### config.mk
export PLATFORM = asap7
export DESIGN_NAME = cv32e40p_sleep_ctrl_flat
export DESIGN_NICKNAME = d
export VERILOG_FILES = /design/src/rtl/cv32e40p_sleep_ctrl_if.sv /design/src/rtl/cv32e40p_sleep_ctrl.sv /design/src/flat_wrapper.sv
export SDC_FILE = /design/constraint.sdc
export NUM_CORES = 1
export LEC_CHECK = 0
export ABC_AREA = 1
export BUFFER_PORTS_ARGS = -buffer_cell BUFx4_ASAP7_75t_R
export CAP_MARGIN = 20
export CORE_ASPECT_RATIO = 2
export CORE_UTILIZATION = 45
export CORNER = WC
export CTS_BUF_LIST = BUFx4_ASAP7_75t_R
export CTS_CLUSTER_DIAMETER = 30
export DETAILED_ROUTE_END_ITERATION = 8
export PLACE_DENSITY_LB_ADDON = 0.1
export REMOVE_ABC_BUFFERS = 1
export SLEW_MARGIN = 40
export SYNTH_ARGS = -nofsm -noshare
export SYNTH_HDL_FRONTEND = slang
export SYNTH_SLANG_ARGS = --single-unit
### constraint.sdc
# times in ps, capacitances in fF
create_clock -name clk_i -period 540 [get_ports clk_i]
set_clock_uncertainty 10 [all_clocks]
set_input_delay 162 -clock clk_i [delete_from_list [all_inputs] [get_ports clk_i]]
set_output_delay 162 -clock clk_i [all_outputs]
set_load 2 [all_outputs]
### src/rtl/cv32e40p_sleep_ctrl_if.sv
// cv32e40p_sleep_ctrl_if: sleep-controller signal bundle between the core, the clock gate and the controller
//   master: core/system side; drives the sleep, busy, wake and scan inputs and observes the results
//   slave : the controller; observes the inputs, drives clk_en_o, core_sleeping_o, wake_ack_o
//           (and sleep_cycles_o when CV32E40P_SLEEP_STATS_EN is defined)
interface cv32e40p_sleep_ctrl_if;
    logic        scan_cg_en_i;
    logic        sleep_req_i;
    logic        core_busy_i;
    logic        irq_pending_i;
    logic        debug_req_i;
    logic        wake_i;
    logic        clk_en_o;
    logic        core_sleeping_o;
    logic        wake_ack_o;
`ifdef CV32E40P_SLEEP_STATS_EN
    logic [31:0] sleep_cycles_o;
    modport master (
        output scan_cg_en_i, sleep_req_i, core_busy_i, irq_pending_i, debug_req_i, wake_i,
        input  clk_en_o, core_sleeping_o, wake_ack_o, sleep_cycles_o
    );
    modport slave (
        input  scan_cg_en_i, sleep_req_i, core_busy_i, irq_pending_i, debug_req_i, wake_i,
        output clk_en_o, core_sleeping_o, wake_ack_o, sleep_cycles_o
    );
`else
    modport master (
        output scan_cg_en_i, sleep_req_i, core_busy_i, irq_pending_i, debug_req_i, wake_i,
        input  clk_en_o, core_sleeping_o, wake_ack_o
    );
    modport slave (
        input  scan_cg_en_i, sleep_req_i, core_busy_i, irq_pending_i, debug_req_i, wake_i,
        output clk_en_o, core_sleeping_o, wake_ack_o
    );
`endif
endinterface

### src/rtl/cv32e40p_sleep_ctrl.sv
// cv32e40p_sleep_ctrl: clock-enable generator for cv32e40p_clock_gate with idle qualification and wake settling
//   clk_i, rst_i : free-running clock, asynchronous active-high reset
//   bus (slave)  : sleep_req/core_busy/irq_pending/debug_req/wake/scan_cg_en in,
//                  clk_en_o/core_sleeping_o/wake_ack_o out
//   CV32E40P_SLEEP_STATS_EN : adds the saturating sleep_cycles_o counter
module cv32e40p_sleep_ctrl #(
    parameter int IDLE_CYCLES = 4,
    parameter int WAKE_CYCLES = 2
) (
    input  logic                 clk_i,
    input  logic                 rst_i,
    cv32e40p_sleep_ctrl_if.slave bus
);
    typedef enum logic [1:0] {RUN, DRAIN, SLEEP, WAKE} state_t;

    localparam logic [7:0] IDLE_LAST = 8'(IDLE_CYCLES - 1);
    localparam logic [7:0] WAKE_LAST = 8'(WAKE_CYCLES - 1);

    state_t     state;
    logic [7:0] idle_cnt;
    logic [7:0] wake_cnt;
    logic       wake_ack;
    logic       wake_any;
    logic       qual;

    assign wake_any = bus.irq_pending_i | bus.debug_req_i | bus.wake_i;
    assign qual     = bus.sleep_req_i & ~bus.core_busy_i & ~wake_any;

    always_ff @(posedge clk_i or posedge rst_i) begin
        if (rst_i) begin
            state    <= RUN;
            idle_cnt <= '0;
            wake_cnt <= '0;
            wake_ack <= 1'b0;
        end else begin
            wake_ack <= 1'b0;
            case (state)
                RUN: if (qual) begin
                    state    <= (IDLE_CYCLES == 1) ? SLEEP : DRAIN;
                    idle_cnt <= (IDLE_CYCLES == 1) ? 8'd0 : 8'd1;
                end
                DRAIN: if (!qual) begin
                    state    <= RUN;
                    idle_cnt <= '0;
                end else if (idle_cnt == IDLE_LAST) begin
                    state    <= SLEEP;
                    idle_cnt <= '0;
                end else begin
                    idle_cnt <= idle_cnt + 8'd1;
                end
                SLEEP: if (wake_any) begin
                    state    <= WAKE;
                    wake_cnt <= '0;
                end
                WAKE: if (wake_cnt == WAKE_LAST) begin
                    state    <= RUN;
                    wake_cnt <= '0;
                    wake_ack <= 1'b1;
                end else begin
                    wake_cnt <= wake_cnt + 8'd1;
                end
                default: state <= RUN;
            endcase
        end
    end

    // decoded from registered state only, so the latch gate sees no glitches
    assign bus.clk_en_o        = (state != SLEEP) | bus.scan_cg_en_i;
    assign bus.core_sleeping_o = (state == SLEEP) | (state == WAKE);
    assign bus.wake_ack_o      = wake_ack;

`ifdef CV32E40P_SLEEP_STATS_EN
    logic [31:0] sleep_cnt;
    always_ff @(posedge clk_i or posedge rst_i) begin
        if (rst_i) sleep_cnt <= '0;
        else if (state == SLEEP && sleep_cnt != '1) sleep_cnt <= sleep_cnt + 32'd1;
    end
    assign bus.sleep_cycles_o = sleep_cnt;
`endif
endmodule
### src/flat_wrapper.sv
// flat-port wrapper written by rule: the top's interface ports become plain ports
module cv32e40p_sleep_ctrl_flat 
#(
    parameter int IDLE_CYCLES = 4,
    parameter int WAKE_CYCLES = 2
)
  (clk_i, rst_i, bus_scan_cg_en_i, bus_sleep_req_i, bus_core_busy_i, bus_irq_pending_i, bus_debug_req_i, bus_wake_i, bus_clk_en_o, bus_core_sleeping_o, bus_wake_ack_o);
  cv32e40p_sleep_ctrl_if bus_i ();
  input  logic clk_i;
  input  logic rst_i;
  input wire logic [$bits(bus_i.scan_cg_en_i)-1:0] bus_scan_cg_en_i;
  input wire logic [$bits(bus_i.sleep_req_i)-1:0] bus_sleep_req_i;
  input wire logic [$bits(bus_i.core_busy_i)-1:0] bus_core_busy_i;
  input wire logic [$bits(bus_i.irq_pending_i)-1:0] bus_irq_pending_i;
  input wire logic [$bits(bus_i.debug_req_i)-1:0] bus_debug_req_i;
  input wire logic [$bits(bus_i.wake_i)-1:0] bus_wake_i;
  output wire logic [$bits(bus_i.clk_en_o)-1:0] bus_clk_en_o;
  output wire logic [$bits(bus_i.core_sleeping_o)-1:0] bus_core_sleeping_o;
  output wire logic [$bits(bus_i.wake_ack_o)-1:0] bus_wake_ack_o;
  assign bus_i.scan_cg_en_i = bus_scan_cg_en_i;
  assign bus_i.sleep_req_i = bus_sleep_req_i;
  assign bus_i.core_busy_i = bus_core_busy_i;
  assign bus_i.irq_pending_i = bus_irq_pending_i;
  assign bus_i.debug_req_i = bus_debug_req_i;
  assign bus_i.wake_i = bus_wake_i;
  assign bus_clk_en_o = bus_i.clk_en_o;
  assign bus_core_sleeping_o = bus_i.core_sleeping_o;
  assign bus_wake_ack_o = bus_i.wake_ack_o;
  cv32e40p_sleep_ctrl #(.IDLE_CYCLES(IDLE_CYCLES), .WAKE_CYCLES(WAKE_CYCLES)) u_core (.clk_i(clk_i), .rst_i(rst_i), .bus(bus_i));
endmodule
### asap7_excerpts/config.mk
# Some lines of asap7/config.mk
# The design's config.mk overrides what is set with ?=.
export DONT_USE_CELLS          = *x1p*_ASAP7* *xp*_ASAP7*
export DONT_USE_CELLS          += SDF* ICG*
export PLACE_DENSITY ?= 0.60
export MIN_ROUTING_LAYER       ?= M2
export MIN_CLK_ROUTING_LAYER   ?= M4
export MAX_ROUTING_LAYER       ?= M7
### asap7_excerpts/tech.lef
# Some lines of asap7/lef/asap7_tech_1x_201209.lef
LAYER M1
  TYPE ROUTING ;
  DIRECTION VERTICAL ;
  PITCH 0.036 ;
  WIDTH 0.018 ;
END M1
LAYER M2
  TYPE ROUTING ;
  DIRECTION HORIZONTAL ;
  WIDTH 0.018 ;
  PITCH 0.045 0.036 ;
END M2
LAYER M3
  TYPE ROUTING ;
  DIRECTION VERTICAL ;
  PITCH 0.036 ;
  WIDTH 0.018 ;
END M3
LAYER M4
  TYPE ROUTING ;
  DIRECTION HORIZONTAL ;
  PITCH 0.048 ;
  WIDTH 0.024 ;
END M4
LAYER M5
  TYPE ROUTING ;
  DIRECTION VERTICAL ;
  PITCH 0.048 ;
  WIDTH 0.024 ;
END M5
LAYER M6
  TYPE ROUTING ;
  DIRECTION HORIZONTAL ;
  PITCH 0.064 ;
  WIDTH 0.032 ;
END M6
LAYER M7
  TYPE ROUTING ;
  DIRECTION VERTICAL ;
  PITCH 0.064 ;
  WIDTH 0.032 ;
  TYPE ROUTING ;
  DIRECTION VERTICAL ;
END M7
# Some lines of asap7/lef/asap7sc7p5t_28_R_1x_220121a.lef
SITE asap7sc7p5t
  CLASS CORE ;
  SIZE 0.054 BY 0.270 ;
END asap7sc7p5t
### asap7_excerpts/setRC.tcl
# Some lines of asap7/setRC.tcl
# kohm/um and fF/um, for estimates until the routed wires are extracted.
set_layer_rc -layer M2 -resistance 4.62311E-02 -capacitance 1.84542E-01
set_layer_rc -layer M3 -resistance 3.63251E-02 -capacitance 1.53955E-01
set_layer_rc -layer M4 -resistance 2.03083E-02 -capacitance 1.89434E-01
set_layer_rc -layer M5 -resistance 1.93005E-02 -capacitance 1.71593E-01
set_layer_rc -layer M6 -resistance 1.18619E-02 -capacitance 1.76146E-01
set_layer_rc -layer M7 -resistance 1.25311E-02 -capacitance 1.47030E-01
set_wire_rc -signal -resistance 3.23151E-02 -capacitance 1.73323E-01
set_wire_rc -clock -resistance 5.13971E-02 -capacitance 1.44549E-01
### asap7_excerpts/cells.lib
/* An excerpt, not the whole library; the values are those that the flow read. It holds, for a
   selection of cell families, the type with the most total area after synthesis of run 1. It also
   covers part of the worst setup path after synthesis of run 1. Some of that path's arcs have their
   delay table, with only the index points near the path's slews and loads. All files have the units
   and conditions of the first. Everything else is left out. */
/* asap7/lib/NLDM/asap7sc7p5t_INVBUF_RVT_SS_nldm_220122.lib.gz */
library (asap7sc7p5t_INVBUF_RVT_SS_nldm_211120) {
  delay_model : table_lookup;
  capacitive_load_unit (1,ff);
  leakage_power_unit : "1pW";
  time_unit : "1ps";
  voltage_unit : "1V";
  nom_temperature : 100;
  nom_voltage : 0.63;
  operating_conditions (PVT_0P63V_100C) {
    process : 1;
    temperature : 100;
    voltage : 0.63;
  }
  lu_table_template (delay_template_7x7_x1) {
    variable_1 : input_net_transition;
    variable_2 : total_output_net_capacitance;
  }
  cell (INVx2_ASAP7_75t_R) {
    area : 0.05832;
    pin (Y) {
      direction : output;
      function : "!A";
      max_capacitance : 92.16;
      timing () {
        related_pin : "A";
        timing_sense : negative_unate;
        timing_type : combinational;
        cell_rise (delay_template_7x7_x1) {
          index_1 ("20, 40, 80");
          index_2 ("1.44, 2.88");
          values ( \
            "14.43, 19.3887", \
            "19.1038, 26.0429", \
            "25.2373, 34.8508" \
          );
        }
      }
    }
    pin (A) {
      direction : input;
      capacitance : 1.10936;
    }
  }
}
/* asap7/lib/NLDM/asap7sc7p5t_OA_RVT_SS_nldm_211120.lib.gz */
library (asap7sc7p5t_OA_RVT_SS_nldm_211120) {
  lu_table_template (delay_template_7x7_x1) {
    variable_1 : input_net_transition;
    variable_2 : total_output_net_capacitance;
  }
  cell (OAI21x1_ASAP7_75t_R) {
    area : 0.11664;
    leakage_power () {
      value : 1909.21;
    }
    pin (Y) {
      direction : output;
      function : "(!A1 * !A2) + (!B)";
      max_capacitance : 46.08;
      timing () {
        related_pin : "A2";
        timing_sense : negative_unate;
        timing_type : combinational;
        cell_rise (delay_template_7x7_x1) {
          index_1 ("20, 40");
          index_2 ("0.72, 1.44, 2.88");
          values ( \
            "18.913, 23.5581, 32.7193", \
            "23.016, 28.2691, 37.8724" \
          );
        }
      }
    }
    pin (A1) {
      direction : input;
      capacitance : 1.02824;
    }
    pin (A2) {
      direction : input;
      capacitance : 0.874367;
    }
    pin (B) {
      direction : input;
      capacitance : 1.16756;
    }
  }
}
/* asap7/lib/NLDM/asap7sc7p5t_SEQ_RVT_SS_nldm_220123.lib */
library (asap7sc7p5t_SEQ_RVT_SS_nldm_220123) {
  cell (DFFASRHQNx1_ASAP7_75t_R) {
    area : 0.37908;
    leakage_power () {
      value : 4004.39;
    }
    pin (QN) {
      direction : output;
      function : "IQN";
      max_capacitance : 46.08;
    }
    pin (CLK) {
      direction : input;
      capacitance : 0.433982;
    }
    pin (D) {
      direction : input;
      capacitance : 0.527811;
    }
    pin (RESETN) {
      direction : input;
      capacitance : 0.704025;
    }
    pin (SETN) {
      direction : input;
      capacitance : 1.02641;
    }
    ff (IQN,IQNN) {
      clear : "!SETN";
      clocked_on : "CLK";
      next_state : "!D";
      preset : "!RESETN";
    }
  }
}
/* asap7/lib/NLDM/asap7sc7p5t_SIMPLE_RVT_SS_nldm_211120.lib.gz */
library (asap7sc7p5t_SIMPLE_RVT_SS_nldm_211120) {
  lu_table_template (delay_template_7x7_x1) {
    variable_1 : input_net_transition;
    variable_2 : total_output_net_capacitance;
  }
  cell (NAND2x1_ASAP7_75t_R) {
    area : 0.08748;
    leakage_power () {
      value : 1019.9;
    }
    pin (Y) {
      direction : output;
      function : "(!A) + (!B)";
      max_capacitance : 46.08;
      timing () {
        related_pin : "B";
        timing_sense : negative_unate;
        timing_type : combinational;
        cell_fall (delay_template_7x7_x1) {
          index_1 ("20, 40, 80");
          index_2 ("2.88, 5.76");
          values ( \
            "23.6727, 36.3268", \
            "30.5918, 43.5317", \
            "40.4363, 56.6554" \
          );
        }
      }
    }
    pin (A) {
      direction : input;
      capacitance : 0.924899;
    }
    pin (B) {
      direction : input;
      capacitance : 0.924444;
    }
  }
  cell (NOR2x1_ASAP7_75t_R) {
    area : 0.08748;
    leakage_power () {
      value : 1352.53;
    }
    pin (Y) {
      direction : output;
      function : "(!A * !B)";
      max_capacitance : 46.08;
      timing () {
        related_pin : "B";
        timing_sense : negative_unate;
        timing_type : combinational;
        cell_fall (delay_template_7x7_x1) {
          index_1 ("40, 80");
          index_2 ("2.88, 5.76");
          values ( \
            "33.9297, 48.0459", \
            "46.3748, 63.4005" \
          );
        }
      }
    }
    pin (A) {
      direction : input;
      capacitance : 0.940205;
    }
    pin (B) {
      direction : input;
      capacitance : 0.955654;
    }
  }
  cell (XOR2x2_ASAP7_75t_R) {
    area : 0.16038;
    leakage_power () {
      value : 3291.53;
    }
    pin (Y) {
      direction : output;
      function : "(A * !B) + (!A * B)";
      max_capacitance : 92.16;
    }
    pin (A) {
      direction : input;
      capacitance : 0.847255;
    }
    pin (B) {
      direction : input;
      capacitance : 0.901156;
    }
  }
}
After elaboration in Yosys (flattened, before gate mapping)
Cells that the tools add are included.
{"block": "totals", "ff_bits": 19, "in_bits": 8, "out_inout_bits": 3}
{"block": "classes", "n_addsub": 2, "n_eq_ne": 10, "n_mux": 15, "bitwise_logic": 8, "n_reduce_logical": 6}
{"cell": "$mux W8", "n": 5}
{"cell": "$pmux W8 S2", "n": 2}
{"cell": "$add A8 B1 Y8 const B", "n": 2}
{"cell": "$mux W2", "n": 5}
{"cell": "$eq A8 B1 Y1 const B", "n": 1}
{"cell": "$eq A8 B2 Y1 const B", "n": 1}
{"cell": "$pmux W2 S4", "n": 1}
{"cell": "$ne A2 B1 Y1 const B", "n": 3}
{"cell": "$eq A2 B2 Y1 const B", "n": 2}
{"cell": "$or A1 B1 Y1", "n": 4}
{"cell": "$reduce_and A2 Y1", "n": 2}
{"cell": "$reduce_and A4 Y1", "n": 1}
{"cell": "$reduce_bool A2 Y1", "n": 2}
{"cell": "$ne A3 B3 Y1 const B", "n": 1}
{"cell": "$and A1 B1 Y1", "n": 2}
{"cell": "$eq A2 B1 Y1 const B", "n": 1}
{"cell": "$logic_not A2 Y1", "n": 1}
{"cell": "$mux W1", "n": 2}
{"cell": "$ne A2 B2 Y1 const B", "n": 1}
{"cell": "$not A1 Y1", "n": 2}

Longest topological paths before layout
Gate-level depths: netlist of run 1.
{"block": "logic_depth", "depth_word": 6, "mapped_depth": 7, "ltp_nobuf": 7}

Least setup slack after synthesis of run 1
No wires, ideal clock.
{"block": "synth_path", "kind": "input port to flip-flop", "startpoint": "input port bus_irq_pending_i", "endpoint": "register u_core.wake_cnt[7]", "setup_ps": 39.3, "arrival_ps": 351.0, "slack_ps": 139.7, "stages": 7, "path_buffers": 0, "cell_sequence": "NOR2x1 > NAND2x1 > NOR2x1 > NOR2x1 > INVx2 > AOI21x1 > OAI21x1"}
{"block": "synth_between", "elab_chain_cells": 4}
{"item": "start: declaration", "line_no": "flat_wrapper.sv:14", "text": "input wire logic [$bits(bus_i.irq_pending_i)-1:0] bus_irq_pending_i;"}
{"item": "$or A1 B1 Y1 (2 in a row)", "line_no": "cv32e40p_sleep_ctrl.sv:26", "text": "assign wake_any = bus.irq_pending_i | bus.debug_req_i | bus.wake_i;"}
{"item": "$ne A2 B1 Y1 (no source line)"}
{"item": "$reduce_and A2 Y1 (no source line)"}
{"item": "end signal: assignment", "line_no": "cv32e40p_sleep_ctrl.sv:60", "text": "wake_cnt <= wake_cnt + 8'd1;"}
{"item": "end: declaration", "line_no": "cv32e40p_sleep_ctrl.sv:21", "text": "logic [7:0] wake_cnt;"}
Every way passes these cells.
A chain may end at the register's enable or synchronous reset.

Worst setup path after layout of run 1
{"block": "layout_path", "startpoint": "register u_core.state[0]", "endpoint": "output port bus_clk_en_o"}
{"block": "layout_between", "elab_chain_cells": 2}
{"item": "start: declaration", "line_no": "cv32e40p_sleep_ctrl.sv:19", "text": "state_t state;"}
{"item": "start signal: assignment", "line_no": "cv32e40p_sleep_ctrl.sv:39", "text": "state <= (IDLE_CYCLES == 1) ? SLEEP : DRAIN;"}
{"item": "$ne A2 B2 Y1", "line_no": "cv32e40p_sleep_ctrl.sv:68", "text": "assign bus.clk_en_o = (state != SLEEP) | bus.scan_cg_en_i;"}
{"item": "$or A1 B1 Y1", "line_no": "cv32e40p_sleep_ctrl.sv:68"}
{"item": "end: declaration", "line_no": "flat_wrapper.sv:17", "text": "output wire logic [$bits(bus_i.clk_en_o)-1:0] bus_clk_en_o;"}
Every way passes these cells.

The excerpt's cells in the synthesized netlist of run 1
{"cell": "DFFASRHQNx1", "n": 19, "area_um2": 7.203}
{"cell": "OAI21x1", "n": 16, "area_um2": 1.866}
{"cell": "NAND2x1", "n": 18, "area_um2": 1.575}
{"cell": "NOR2x1", "n": 18, "area_um2": 1.575}
{"cell": "XOR2x2", "n": 8, "area_um2": 1.283}
{"cell": "INVx2", "n": 1, "area_um2": 0.058}
{"cell": "types not in the excerpt (20)", "n": 60, "area_um2": 5.526}
{"cell": "total", "n": 140, "area_um2": 19.085}

Worst setup path after synthesis of run 1, arc by arc
No wires, ideal clock.
{"block": "synth_path_start", "kind": "input port to flip-flop", "port_arrival_ps": 162.0}
{"cell": "NOR2x1", "pins": "A to Y", "edges": "fall to rise", "input_slew_ps": 0.0, "load_cap_fF": 0.92, "arc_delay_ps": 13.6, "t_out_ps": 175.6}
{"cell": "NAND2x1", "pins": "B to Y", "edges": "rise to fall", "input_slew_ps": 20.2, "load_cap_fF": 3.14, "arc_delay_ps": 24.9, "t_out_ps": 200.5}
{"cell": "NOR2x1", "pins": "B to Y", "edges": "fall to rise", "input_slew_ps": 34.5, "load_cap_fF": 2.94, "arc_delay_ps": 35.6, "t_out_ps": 236.1}
{"cell": "NOR2x1", "pins": "B to Y", "edges": "rise to fall", "input_slew_ps": 51.3, "load_cap_fF": 4.08, "arc_delay_ps": 43.7, "t_out_ps": 279.8}
{"cell": "INVx2", "pins": "A to Y", "edges": "fall to rise", "input_slew_ps": 66.7, "load_cap_fF": 2.32, "arc_delay_ps": 28.5, "t_out_ps": 308.3}
{"cell": "AOI21x1", "pins": "B to Y", "edges": "rise to fall", "input_slew_ps": 34.3, "load_cap_fF": 1.83, "arc_delay_ps": 23.3, "t_out_ps": 331.6}
{"cell": "OAI21x1", "pins": "A2 to Y", "edges": "fall to rise", "input_slew_ps": 28.7, "load_cap_fF": 0.53, "arc_delay_ps": 19.4, "t_out_ps": 351.0}
{"block": "synth_capture", "arrival_ps": 351.0, "t_required_ps": 490.7, "slack_ps": 139.7}

==> impl.org, run 1 <==
** Floorplanning
- Measured along the x axis, the die boundary spans 6.604 um.
- In this run the standard cell core region covers 40.42 um2.
- Die outline height :: 11.21 um
- Floorplan row count :: 33
- For this configuration, the core starts out at a cell density of 47.22%.
- Area of the die :: 74.02 um2
- I/O pin count :: 11

** Detailed routing
- Dividing the detail-routed via count by the number of cells gives 5.064.
- In the detailed route, the total length drawn on M3 is 200 um.
- The final route contains 1195 vias.
- After detailed routing, the average wire length per cell comes to 1.347 um.
- In this run the remaining antenna-violating nets after routing total 0.
- DRC :: 0
- For this block, wires on M2 add up to 93 um.
- The routed design uses 9 um of M4 wire.
- For this run, the detailed router's first-pass iteration total came to 2.
- The routed design has 318 um of wire.
- The detailed router finished its first iteration with 11 violations.

** Timing
- Setup slack on the critical path of the routed design comes to 29.30 ps.
- Final clock period utilization by the worst path :: 94.57%
- For the pin with the worst max-slew slack, the measured transition is 131.8 ps.
- Setup violations remaining at the end of the flow were counted as 0.
- Timing would allow up to 1958 MHz.
- Summed over all failing endpoints, the final setup total negative slack is 0 ps.
- Headroom to the max-slew limit :: 58.83%
- Hold violation count in the final report :: 0
- Setup repair after global routing left no endpoint under its margin.
- The count of final max-slew check failures is 0.
- The smallest clock period supported by the final layout is computed as 510.7 ps.

** Finish
- Proportion of layout cells with a drive suffix above 1 :: 21.76%
- Number of antenna repair diodes :: 0
- For this run, the number of standard cells in the final layout without fillers is 236.
- Once layout is complete, the utilization of the core stands at 56.64%.
- The area growth from synthesis to layout is 19.94%.
- The finished cells cover 22.89 um2.
- Highest-count cells in the layout ignoring fill and taps :: DFFASRHQNx1 (19), TIEHIx1 (19), INVx1 (18), NOR2x1 (18), NAND2x1 (18)
- In the final design database the tool counted 179 nets.

** Clock tree
- Total number of clock tree sinks :: 19
- Inserted Clock Buffers :: 3
- Count of cells resized by post-cts repair :: 0
- Counting along the longest clock path gives a buffer depth of 2.
- In this run the number of H-tree levels came out at 1.
- TritonCTS clock tree :: done
- In this run the clock root is driven by a BUFx4.
- At the later pin of the worst-skew pair, clock insertion delay measures 74 ps.
- Number of hold buffers added after CTS :: 0
- In this run the post-CTS setup repair buffer count came out at 0.
- Clock transition at the registers of the reported paths :: 32 ps

** Placement
- Place WS :: 72.70 ps
- Summed over all nets, the half-perimeter wirelength after detailed placement is 263.4 um.
- The congestion estimate from routability-driven global placement came to 0.5355.
- Number of cells after detailed placement :: 232
- Area post-placement :: 22.48 um2
- In this run the tool buffered the top-level ports with 10 buffer cells.

** Hold path
- The startpoint identified for the worst hold timing path is u_core.wake_cnt[7].
- Counting instances, the worst hold path has a depth of 1.
- The path with the worst hold slack has its endpoint at u_core.wake_cnt[7].
- Class of the tightest hold or removal check :: flop to flop

** Setup path
- The worst register-to-register path begins at u_core.state[1].
- Capturing point of the worst reg2reg path :: u_core.wake_cnt[7]
- The worst setup path is launched from a flop.
- The critical path is of the flop to primary output type.
- Setup slack on the worst reg-to-reg path comes out at 110 ps.
- Data arrives at the worst endpoint at 339 ps.
- Logic depth of the worst register-to-register path :: 7
- The worst setup path is captured at a primary output.
- Data required time of the worst path :: 368 ps
- Highest net fanout along the worst path :: 5

** Synthesis
- In this run the cell area of the synthesized design comes to 19.09 um2.
- After synthesis, the mean cell area works out to 0.1363 um2.
- Sequential elements use 37.74% of the synthesized area.
- The share of synthesized area in the top cell type comes to 37.74%.
- After synthesis, the netlist uses 26 different library cells.
- In the post-synthesis netlist, the biggest area contributors are DFFASRHQNx1 (38%), OAI21x1 (9.8%), NAND2x1 (8.3%).
- For this run, the number of Yosys warnings is 1.
- Post-synthesis instance total :: 140
- Counting flops and latches in the post-synthesis netlist gives 19.
- DFFASRHQNx1 takes more of the synthesized area than any other cell.

** Global route
- Global routing finished with a remaining overflow of 0.
- Entering global routing, the biggest net connects 20 pins.
- Overall Global Routing Usage :: 5.855%
- The first global-routing pass estimated 540 um of wire.
- Via count of the first global-routing pass :: 1244

** Power and ir drop
- Standby leakage power :: 231.0 nW
- For this design the ratio of total power to cell area is 3664 mW/mm2.
- Maximum vdd ir drop :: 0.001299 V

** Flow run
- Max-capacitance violation count :: 0

** Outcome
- The flow ran to the end, and the final reports show no timing, DRC or antenna violations.
[sequential cells by signal, indices dropped and copies added (netlist names)]
register	count
u_core.state	2
u_core.wake_cnt	8
u_core.bus.wake_ack_o	1
u_core.idle_cnt	8
[stage by stage]
step	total power [W]	hold WS, ps
after floorplan	0.00005988	77.91
after global placement	0.00006414	80.74
after detailed placement	0.00006451	84.14
after CTS	0.00008458	83.99
after global routing	0.00008715	86.36
final	0.00008386	83.92
[worst max-delay path, stage by stage, from the launching register on]
cell and delay [ps]:
DFFASRHQNx1 132, INVx3 40, OR3x1 49, BUFx4 43
[cell families (layout without fill, tap and decap cells)]
| family | after synthesis | after routing | share of synthesized area (%) |
|---|---|---|---|
| AND/OR/NAND/NOR | 55 | 55 | 27.73 |
| XOR/XNOR | 9 | 9 | 7.563 |
| buffers and inverters | 24 | 36 | 7.334 |
| other | 1 | 19 | 0.2292 |
| flip-flops | 19 | 19 | 37.74 |
| AO/OA/AOI/OAI | 32 | 32 | 19.40 |
[metal layers]
layer | share of wire (%) | up-vias | global-route usage [%]
M7 | 0 | - | 0
M6 | 0 | 0 | 0
M5 | 4.1 | 0 | 2.686
M4 | 2.8 | 15 | 0.9243
M3 | 63 | 37 | 14.67
M2 | 29 | 658 | 9.443
M1 | - | 485 | -
[power breakdown]
group | switching [W] | leakage [nW] | internal (W)
logic | 0.0000154 | 186 | 0.0000116
clock network | 0.00000971 | 6.60 | 0.0000104
registers | 0.00000796 | 37.9 | 0.0000286
total | 0.0000331 | 231 | 0.0000506
[layout make-up]
cell class	count	area, um2
inverter	22	1.064
sequential	19	7.203
clock buffer	4	0.4082
tie	19	0.8311
fill	238	17.53
tap	66	1.925
multi-input combinational	96	10.44
timing repair buffer	10	1.021
[how the worst max path moves through the flow]
stage                               to  slack (ps)         startpoint
floorplan           u_core.wake_cnt[7]         139  bus_irq_pending_i
global placement    u_core.wake_cnt[7]          80  bus_irq_pending_i
detailed placement  u_core.wake_cnt[7]          73  bus_irq_pending_i
CTS                       bus_clk_en_o          27    u_core.state[0]
global route              bus_clk_en_o          17    u_core.state[0]
finish                    bus_clk_en_o          29    u_core.state[0]
[synth_stat cells, drive strengths merged]
| library cell | instances |
|---|---|
| OAI22 | 2 |
| AO22 | 3 |
| INV | 22 |
| XOR2 | 8 |
| OR4 | 1 |
| OAI21 | 16 |
| AND3 | 5 |
| NAND2 | 20 |
| TIEHI | 1 |
| DFFASRHQN | 19 |
| BUF | 2 |
| XNOR2 | 1 |
| AOI21 | 5 |
| NOR3 | 1 |
| AND2 | 4 |
| NAND3 | 3 |
| OR3 | 2 |
| AO21 | 3 |
| NOR2 | 19 |
| OA21 | 3 |
No activity file was read; power rests on OpenSTA's default activity.
==> inputs of run 2 (changes only) <==
--- a/config.mk
+++ b/config.mk
@@ -8,6 +8,8 @@
 export ABC_AREA = 1
 export BUFFER_PORTS_ARGS = -buffer_cell BUFx4_ASAP7_75t_R
 export CAP_MARGIN = 20
+export CELL_PAD_IN_SITES_DETAIL_PLACEMENT = 1
+export CELL_PAD_IN_SITES_GLOBAL_PLACEMENT = 2
 export CORE_ASPECT_RATIO = 2
 export CORE_UTILIZATION = 45
 export CORNER = WC
==> impl.org, run 2 (same netlist as run 1, synthesis figures left out) <==
** Outcome
- Outcome :: finished clean

** Setup path
- Class of the most critical setup path :: flop to primary output
- Crit-path max cell delay :: 134 ps (+2 ps)
- Delay-heaviest family, CP :: flip-flops
- The worst path required time is 368 ps (about the same).
- Data arrival time of the critical path :: 345 ps (+6 ps)
- Worst path depth :: 3 (unchanged)
- The critical-path maximum fanout is 5 (unchanged).
- Logic depth of the worst register-to-register path :: 7 (unchanged)
- STA classifies the critical path startpoint as a flop.
- On the critical path, the stage with the largest delay is an instance of DFFASRHQNx1.
- The number of buffers and inverters on the critical path is 2 (unchanged).
- Critical Path Sink Type :: primary output
- Sequence of cells on the critical path :: INVx3 -> OR3x1 -> BUFx4

** Finish
- Final design area excluding fillers :: 22.89 um2 (unchanged)
- The share of post-route cells with drive strength above 1 was 21.76% (unchanged).
- Final-layout fill cell count :: 316 (+33%)
- The area growth from synthesis to layout is 19.94% (unchanged).
- Leaving out fill and tap cells, the most frequent cells in the layout are DFFASRHQNx1 (19), TIEHIx1 (19), INVx1 (18), NOR2x1 (18), NAND2x1 (18).
- Number of nets in the layout :: 179 (unchanged)
- In the final layout, the registers with the most flip-flops are u_core.idle_cnt (8), u_core.wake_cnt (8), u_core.state (2).
- Number of antenna repair diodes :: 0 (unchanged)

** Clock tree
- Clock transition at the registers of the reported paths :: 33 ps (about the same)
- Htree depth :: 1 (unchanged)
- The TritonCTS sink count was 19 (unchanged).
- Max clock buf depth :: 2 (unchanged)
- The root buffer cell chosen for the clock tree is BUFx4.
- The post-CTS setup buffer count came to 0 (unchanged).
- TritonCTS built the clock tree.
- The number of buffers created by CTS was 3 (unchanged).
- The number of hold buffers added after CTS is 0 (unchanged).
- Count of cells resized by post-cts repair :: 0 (unchanged)
- Latest clock arrival within the worst-skew pair :: 74 ps (about the same)

** Global route
- GR peak layer :: M3
- Via count of the first global-routing pass :: 1335 (+7.3%)
- Total congestion overflow :: 0 (unchanged)
- The total global-route track usage is 6.507% (+0.65 points).
- Pin count of the biggest net entering global routing :: 20 (unchanged)
- GR M4 Demand/Resource :: 1.271% (+0.35 points)
- The wire length of the first global-routing pass is 596 um (+10%).
- The routing usage on M3 came to 17.59% (+2.9 points).
- The global-route M2 utilization came to 9.458% (+0.015 points).

** Floorplanning
- The initial cell density of the core is 47.22% (unchanged).
- Die width :: 6.604 um (unchanged)
- The full die area is 74.02 um2 (unchanged).
- Placeable core area :: 40.42 um2 (unchanged)
- I/O pin count :: 11 (unchanged)
- Die outline height :: 11.21 um (unchanged)
- Floorplan row count :: 33 (unchanged)

** Detailed routing
- Detailed router's first-iteration violation count :: 26 (+15)
- DRC :: 0 (unchanged)
- The count of nets left with antenna violations after detail routing was 0 (unchanged).
- 1st-pass router iterations :: 3 (+1)
- Routed WL :: 359 um (+13%)
- Post-detailed-route wirelength per cell :: 1.521 um (+13%)
- Vias per cell :: 5.131 (+1.3%)
- Vias after detailed routing :: 1211 (+1.3%)

** Power and ir drop
- The leakage power summed over all cells came to 231.0 nW (unchanged).
- The clock network fraction of total power is 24.1% (about the same).
- Sw frac :: 40.15% (+0.71 points)
- Net Switching :: 0.00003407 W (+3.0%)
- The sequential power share is 43.3% (-0.3 points).
- The power share of the combinational group is 32.6% (+0.2 points).
- Maximum vdd ir drop :: 0.001210 V (-6.9%)
- The power per standard cell area came to 3708 mW/mm2 (+1.2%).
- The cell-internal power came to 0.00005057 W (about the same).

** Timing
- Setup repair after global routing left no endpoint under its margin.
- Final clock period utilization by the worst path :: 95.72% (+1.1 points)
- Fmax :: 1935 MHz (-1.2%)
- Measured slew at the worst slew-check pin :: 130.6 ps (-1.201 ps)
- The setup TNS was 0 ps (unchanged).
- Hold violation count in the final report :: 0 (unchanged)
- Final Setup Violations :: 0 (unchanged)
- The count of final max-slew check failures came to 0 (unchanged).
- Headroom to the max-slew limit :: 59.20% (+0.38 points)
- Final WS setup :: 23.10 ps (-6.201 ps)
- The minimum clock period was 516.9 ps (+6.201 ps).
- Minimum hold slack :: 84.06 ps (+0.1401 ps)

** Placement
- Place WS :: 72.21 ps (-0.4837 ps)
- RD Place Congestion :: 0.5443 (+1.6%)
- Area post-placement :: 22.48 um2 (unchanged)
- Count of input and output buffers :: 10 (unchanged)
- The placed wire-length estimate after detailed placement is 301.1 um (+14%).

** Hold path
- Count of cells along the worst hold path :: 1 (unchanged)
- Class of the tightest hold or removal check :: flop to flop

** Flow run
- Max-capacitance violation count :: 0 (unchanged)
==> run 2: layout make-up <==
cell class	instances	area [um2]	share of cell area (%)
sequential	19	7.203	31.46
clock buffer	4	0.4082	1.783
inverter	22	1.064	4.650
tie	19	0.8311	3.631
timing repair buffer	10	1.021	4.459
multi-input combinational	96	10.44	45.61
tap	66	1.925	8.408
==> run 2: stage by stage <==
stage,util (%),std cells,power (W)
floorplan,-,156,0.00005988
global placement,55.59,232,0.00006478
detailed placement,55.63,232,0.00006539
CTS,56.64,236,0.00008553
global route,56.64,236,0.00008806
finish,56.64,236,0.00008487
==> run 2: per-layer routing <==
layer / vias up / part of all wire [%] / wire length, um
M1: 485 / - / -
M2: 688 / 29 / 103
M3: 27 / 65 / 233
M4: 11 / 2.8 / 10
M5: 0 / 3.3 / 12
M6: 0 / 0 / 0
M7: - / 0 / 0
==> run 2: final timing paths <==
kind,from,endpoint,slack (ps)
max in group asynchronous,rst_i,u_core.idle_cnt[5],371
setup reg to reg,u_core.state[1],u_core.wake_cnt[7],103
hold reg to reg,u_core.wake_cnt[7],u_core.wake_cnt[7],84
hold / removal,u_core.wake_cnt[7],u_core.wake_cnt[7],84
setup / recovery,u_core.state[0],bus_clk_en_o,23
min in group asynchronous,rst_i,u_core.idle_cnt[4],114
==> run 2: power by group through the flow <==
stage                     logic [W]  registers [W]  clock network, W
after CTS                 0.0000280      0.0000370         0.0000206
after global routing      0.0000291      0.0000373         0.0000217
after global placement    0.0000274      0.0000374                 0
after floorplan           0.0000237      0.0000362                 0
after detailed placement  0.0000278      0.0000376                 0
final                     0.0000277      0.0000368         0.0000204
==> inputs of run 3 (changes only) <==
--- a/config.mk
+++ b/config.mk
@@ -6,7 +6,6 @@
 export NUM_CORES = 1
 export LEC_CHECK = 0
 export ABC_AREA = 1
-export BUFFER_PORTS_ARGS = -buffer_cell BUFx4_ASAP7_75t_R
 export CAP_MARGIN = 20
 export CELL_PAD_IN_SITES_DETAIL_PLACEMENT = 1
 export CELL_PAD_IN_SITES_GLOBAL_PLACEMENT = 2
@@ -16,6 +15,7 @@
 export CTS_BUF_LIST = BUFx4_ASAP7_75t_R
 export CTS_CLUSTER_DIAMETER = 30
 export DETAILED_ROUTE_END_ITERATION = 8
+export DONT_BUFFER_PORTS = 1
 export PLACE_DENSITY_LB_ADDON = 0.1
 export REMOVE_ABC_BUFFERS = 1
 export SLEW_MARGIN = 40
==> impl.org, run 3 (same netlist as run 1, synthesis figures left out) <==
** Clock tree
- Clock transition at the registers of the reported paths :: 33 ps (about the same)
- TritonCTS built the clock tree.
- The post-cts sizing count is 0 (unchanged).
- Inserted Clock Buffers :: 3 (unchanged)
- The maximum buffer depth of the clock tree was 2 (unchanged).
- Post-CTS Repair Setup Buffers :: 0 (unchanged)
- Number of hold buffers added after CTS :: 0 (unchanged)
- The TritonCTS sink count was 19 (unchanged).
- Htree depth :: 1 (unchanged)
- CTS placed an instance of BUFx4 at the clock tree root.
- Latest clock arrival within the worst-skew pair :: 74 ps (about the same)

** Timing
- Number of max-slew violations in the final report :: 0 (unchanged)
- The maximum achievable frequency is 2055 MHz (+6.2%).
- Unrepaired setup endpoints after global routing :: false
- The count of endpoints failing hold in the final timing report is 0 (unchanged).
- The total setup violations reported at the end of the flow came to 0 (unchanged).
- The worst max-slew margin expressed relative to the limit is 60.81% (+1.6 points).
- Setup total negative slack :: 0 ps (unchanged)
- Final clock period utilization by the worst path :: 90.10% (-5.6 points)
- Final Critical Period :: 486.5 ps (-30.35 ps)
- The slew of the pin with the lowest slew margin was 125.4 ps (-5.152 ps).
- The worst setup margin was 53.45 ps (+30.35 ps).

** Detailed routing
- The count of nets left with antenna violations after detail routing came to 0 (unchanged).
- The DRC violation count after routing came to 0 (unchanged).
- The total via count in the routed design was 1155 (-4.6%).
- The via density per instance was 5.111 (-0.40%).
- After detailed routing, no signal wire sits above M5.
- The routed length on M2 was 100 um (-2.9%).
- The wire length on M4 came to 15 um (+50%).
- The detailed-route wire length is 346 um (-3.6%).
- The total iterations of the first detailed-routing run is 2 (-1).
- Routed M3 length :: 219 um (-6.0%)
- Detailed router's first-iteration violation count :: 26 (unchanged)
- Post-detailed-route wirelength per cell :: 1.531 um (+0.64%)

** Finish
- The largest registers in the layout are u_core.idle_cnt (8), u_core.wake_cnt (8), u_core.state (2).
- The library cells used most frequently in the layout, excluding fill and tap cells, are DFFASRHQNx1 (19), TIEHIx1 (19), INVx1 (18), NOR2x1 (18), NAND2x1 (18).
- Relative area change from synthesis to final layout :: 14.59%
- Number of nets in the layout :: 169 (-5.6%)
- Number of antenna repair diodes :: 0 (unchanged)
- The area used by sequential logic in the layout was 7.203 um2 (unchanged).
- Combined area of the multi-input logic cells :: 10.44 um2 (unchanged)
- The share of post-route cells with drive strength above 1 was 16.88% (-4.9 points).
- The total of fill cells in the finished design is 318 (+0.63%).
- The total non-filler cell area in the finished layout is 21.87 um2 (-4.5%).

** Power and ir drop
- The overall power was 0.00008341 W (-1.7%).
- Standby leakage power :: 208.7 nW (-9.6%)
- Cell area power density :: 3814 mW/mm2 (+2.9%)
- Maximum vdd ir drop :: 0.001526 V (+26%)

** Hold path
- The path class of the tightest hold or removal check is input pin to asynchronous set/reset pin.

** Placement
- RD Place Congestion :: 0.5228 (-4.0%)
- The post-detailed-placement cell area is 21.46 um2 (-4.5%).
- The count of input and output buffers came to 0 (-10).
- The worst slack at placement came to 111.4 ps (+39.16 ps).
- Detailed placer's ending HPWL :: 298.3 um (-0.93%)

** Floorplanning
- Area of the die :: 74.02 um2 (unchanged)
- Die width :: 6.604 um (unchanged)
- The vertical die dimension is 11.21 um (unchanged).
- The initial cell density of the core is 47.22% (unchanged).
- The core area was 40.42 um2 (unchanged).
- The number of standard-cell rows in the floorplan came to 33 (unchanged).
- I/O pin count :: 11 (unchanged)

** Setup path
- The critical-path maximum fanout came to 5 (unchanged).
- The worst setup path is captured at a primary output.
- Data arrival time of the critical path :: 315 ps (-30 ps)
- The worst path required time was 368 ps (about the same).
- Class of the most critical setup path :: flop to primary output
- Launching element type of the critical path :: flop

** Global route
- First-pass GRT wire length :: 589 um (-1.2%)
- Total congestion overflow :: 0 (unchanged)
- The total global-route track usage is 6.468% (-0.039 points).
- The number of global-route vias before repair was 1242 (-7.0%).
- The pin count of the biggest net entering global routing is 20 (unchanged).

** Outcome
- The flow ran to the end, and the final reports show no timing, DRC or antenna violations.

** Flow run
- Max-capacitance violation count :: 0 (unchanged)
[run 3: path summary, 6_finish.rpt]
kind	startpoint	endpoint	slack (ps)	cells after the start
setup / recovery	u_core.state[0]	bus_clk_en_o	53	2
hold / removal	rst_i	u_core.idle_cnt[3]	75	1
setup reg to reg	u_core.state[1]	u_core.wake_cnt[7]	108	7
hold reg to reg	u_core.wake_cnt[7]	u_core.wake_cnt[7]	82	1
max in group asynchronous	rst_i	u_core.state[1]	414	1
min in group clk_i	u_core.wake_cnt[7]	u_core.wake_cnt[7]	82	1
[run 3: worst max-delay path, cell delays in order, from the launching register on]
cell and delay [ps]:
DFFASRHQNx1 133, INVx3 43, OR3x1 63
[run 3: metrics by stage]
step	hold slack (ps)	std cells	utilization [%]
finish	74.63	226	54.11
global route	76.63	226	54.11
CTS	75.57	226	54.11
detailed placement	83.74	222	53.10
global placement	81.34	222	53.07
floorplan	77.91	156	-
[run 3: metal layers]
layer,GRT usage [%],vias to the layer above
M3,16.51,38
M2,10.74,641
M6,0,0
M1,-,465
M4,1.213,11
M7,0,-
M5,2.071,0
[run 3: cell type report]
class	instances	share of cell area (%)
tie cells	19	3.800
inverters	22	4.867
flip-flops and latches	19	32.93
multi-input cells	96	47.73
well taps	66	8.800
clock buffers	4	1.867
[run 3: report_power, final]
part | leakage (nW) | switching [W] | internal [W]
clock network | 6.60 | 0.0000101 | 0.0000104
registers | 37.9 | 0.00000822 | 0.0000285
logic | 164 | 0.0000153 | 0.0000107
total | 209 | 0.0000336 | 0.0000496
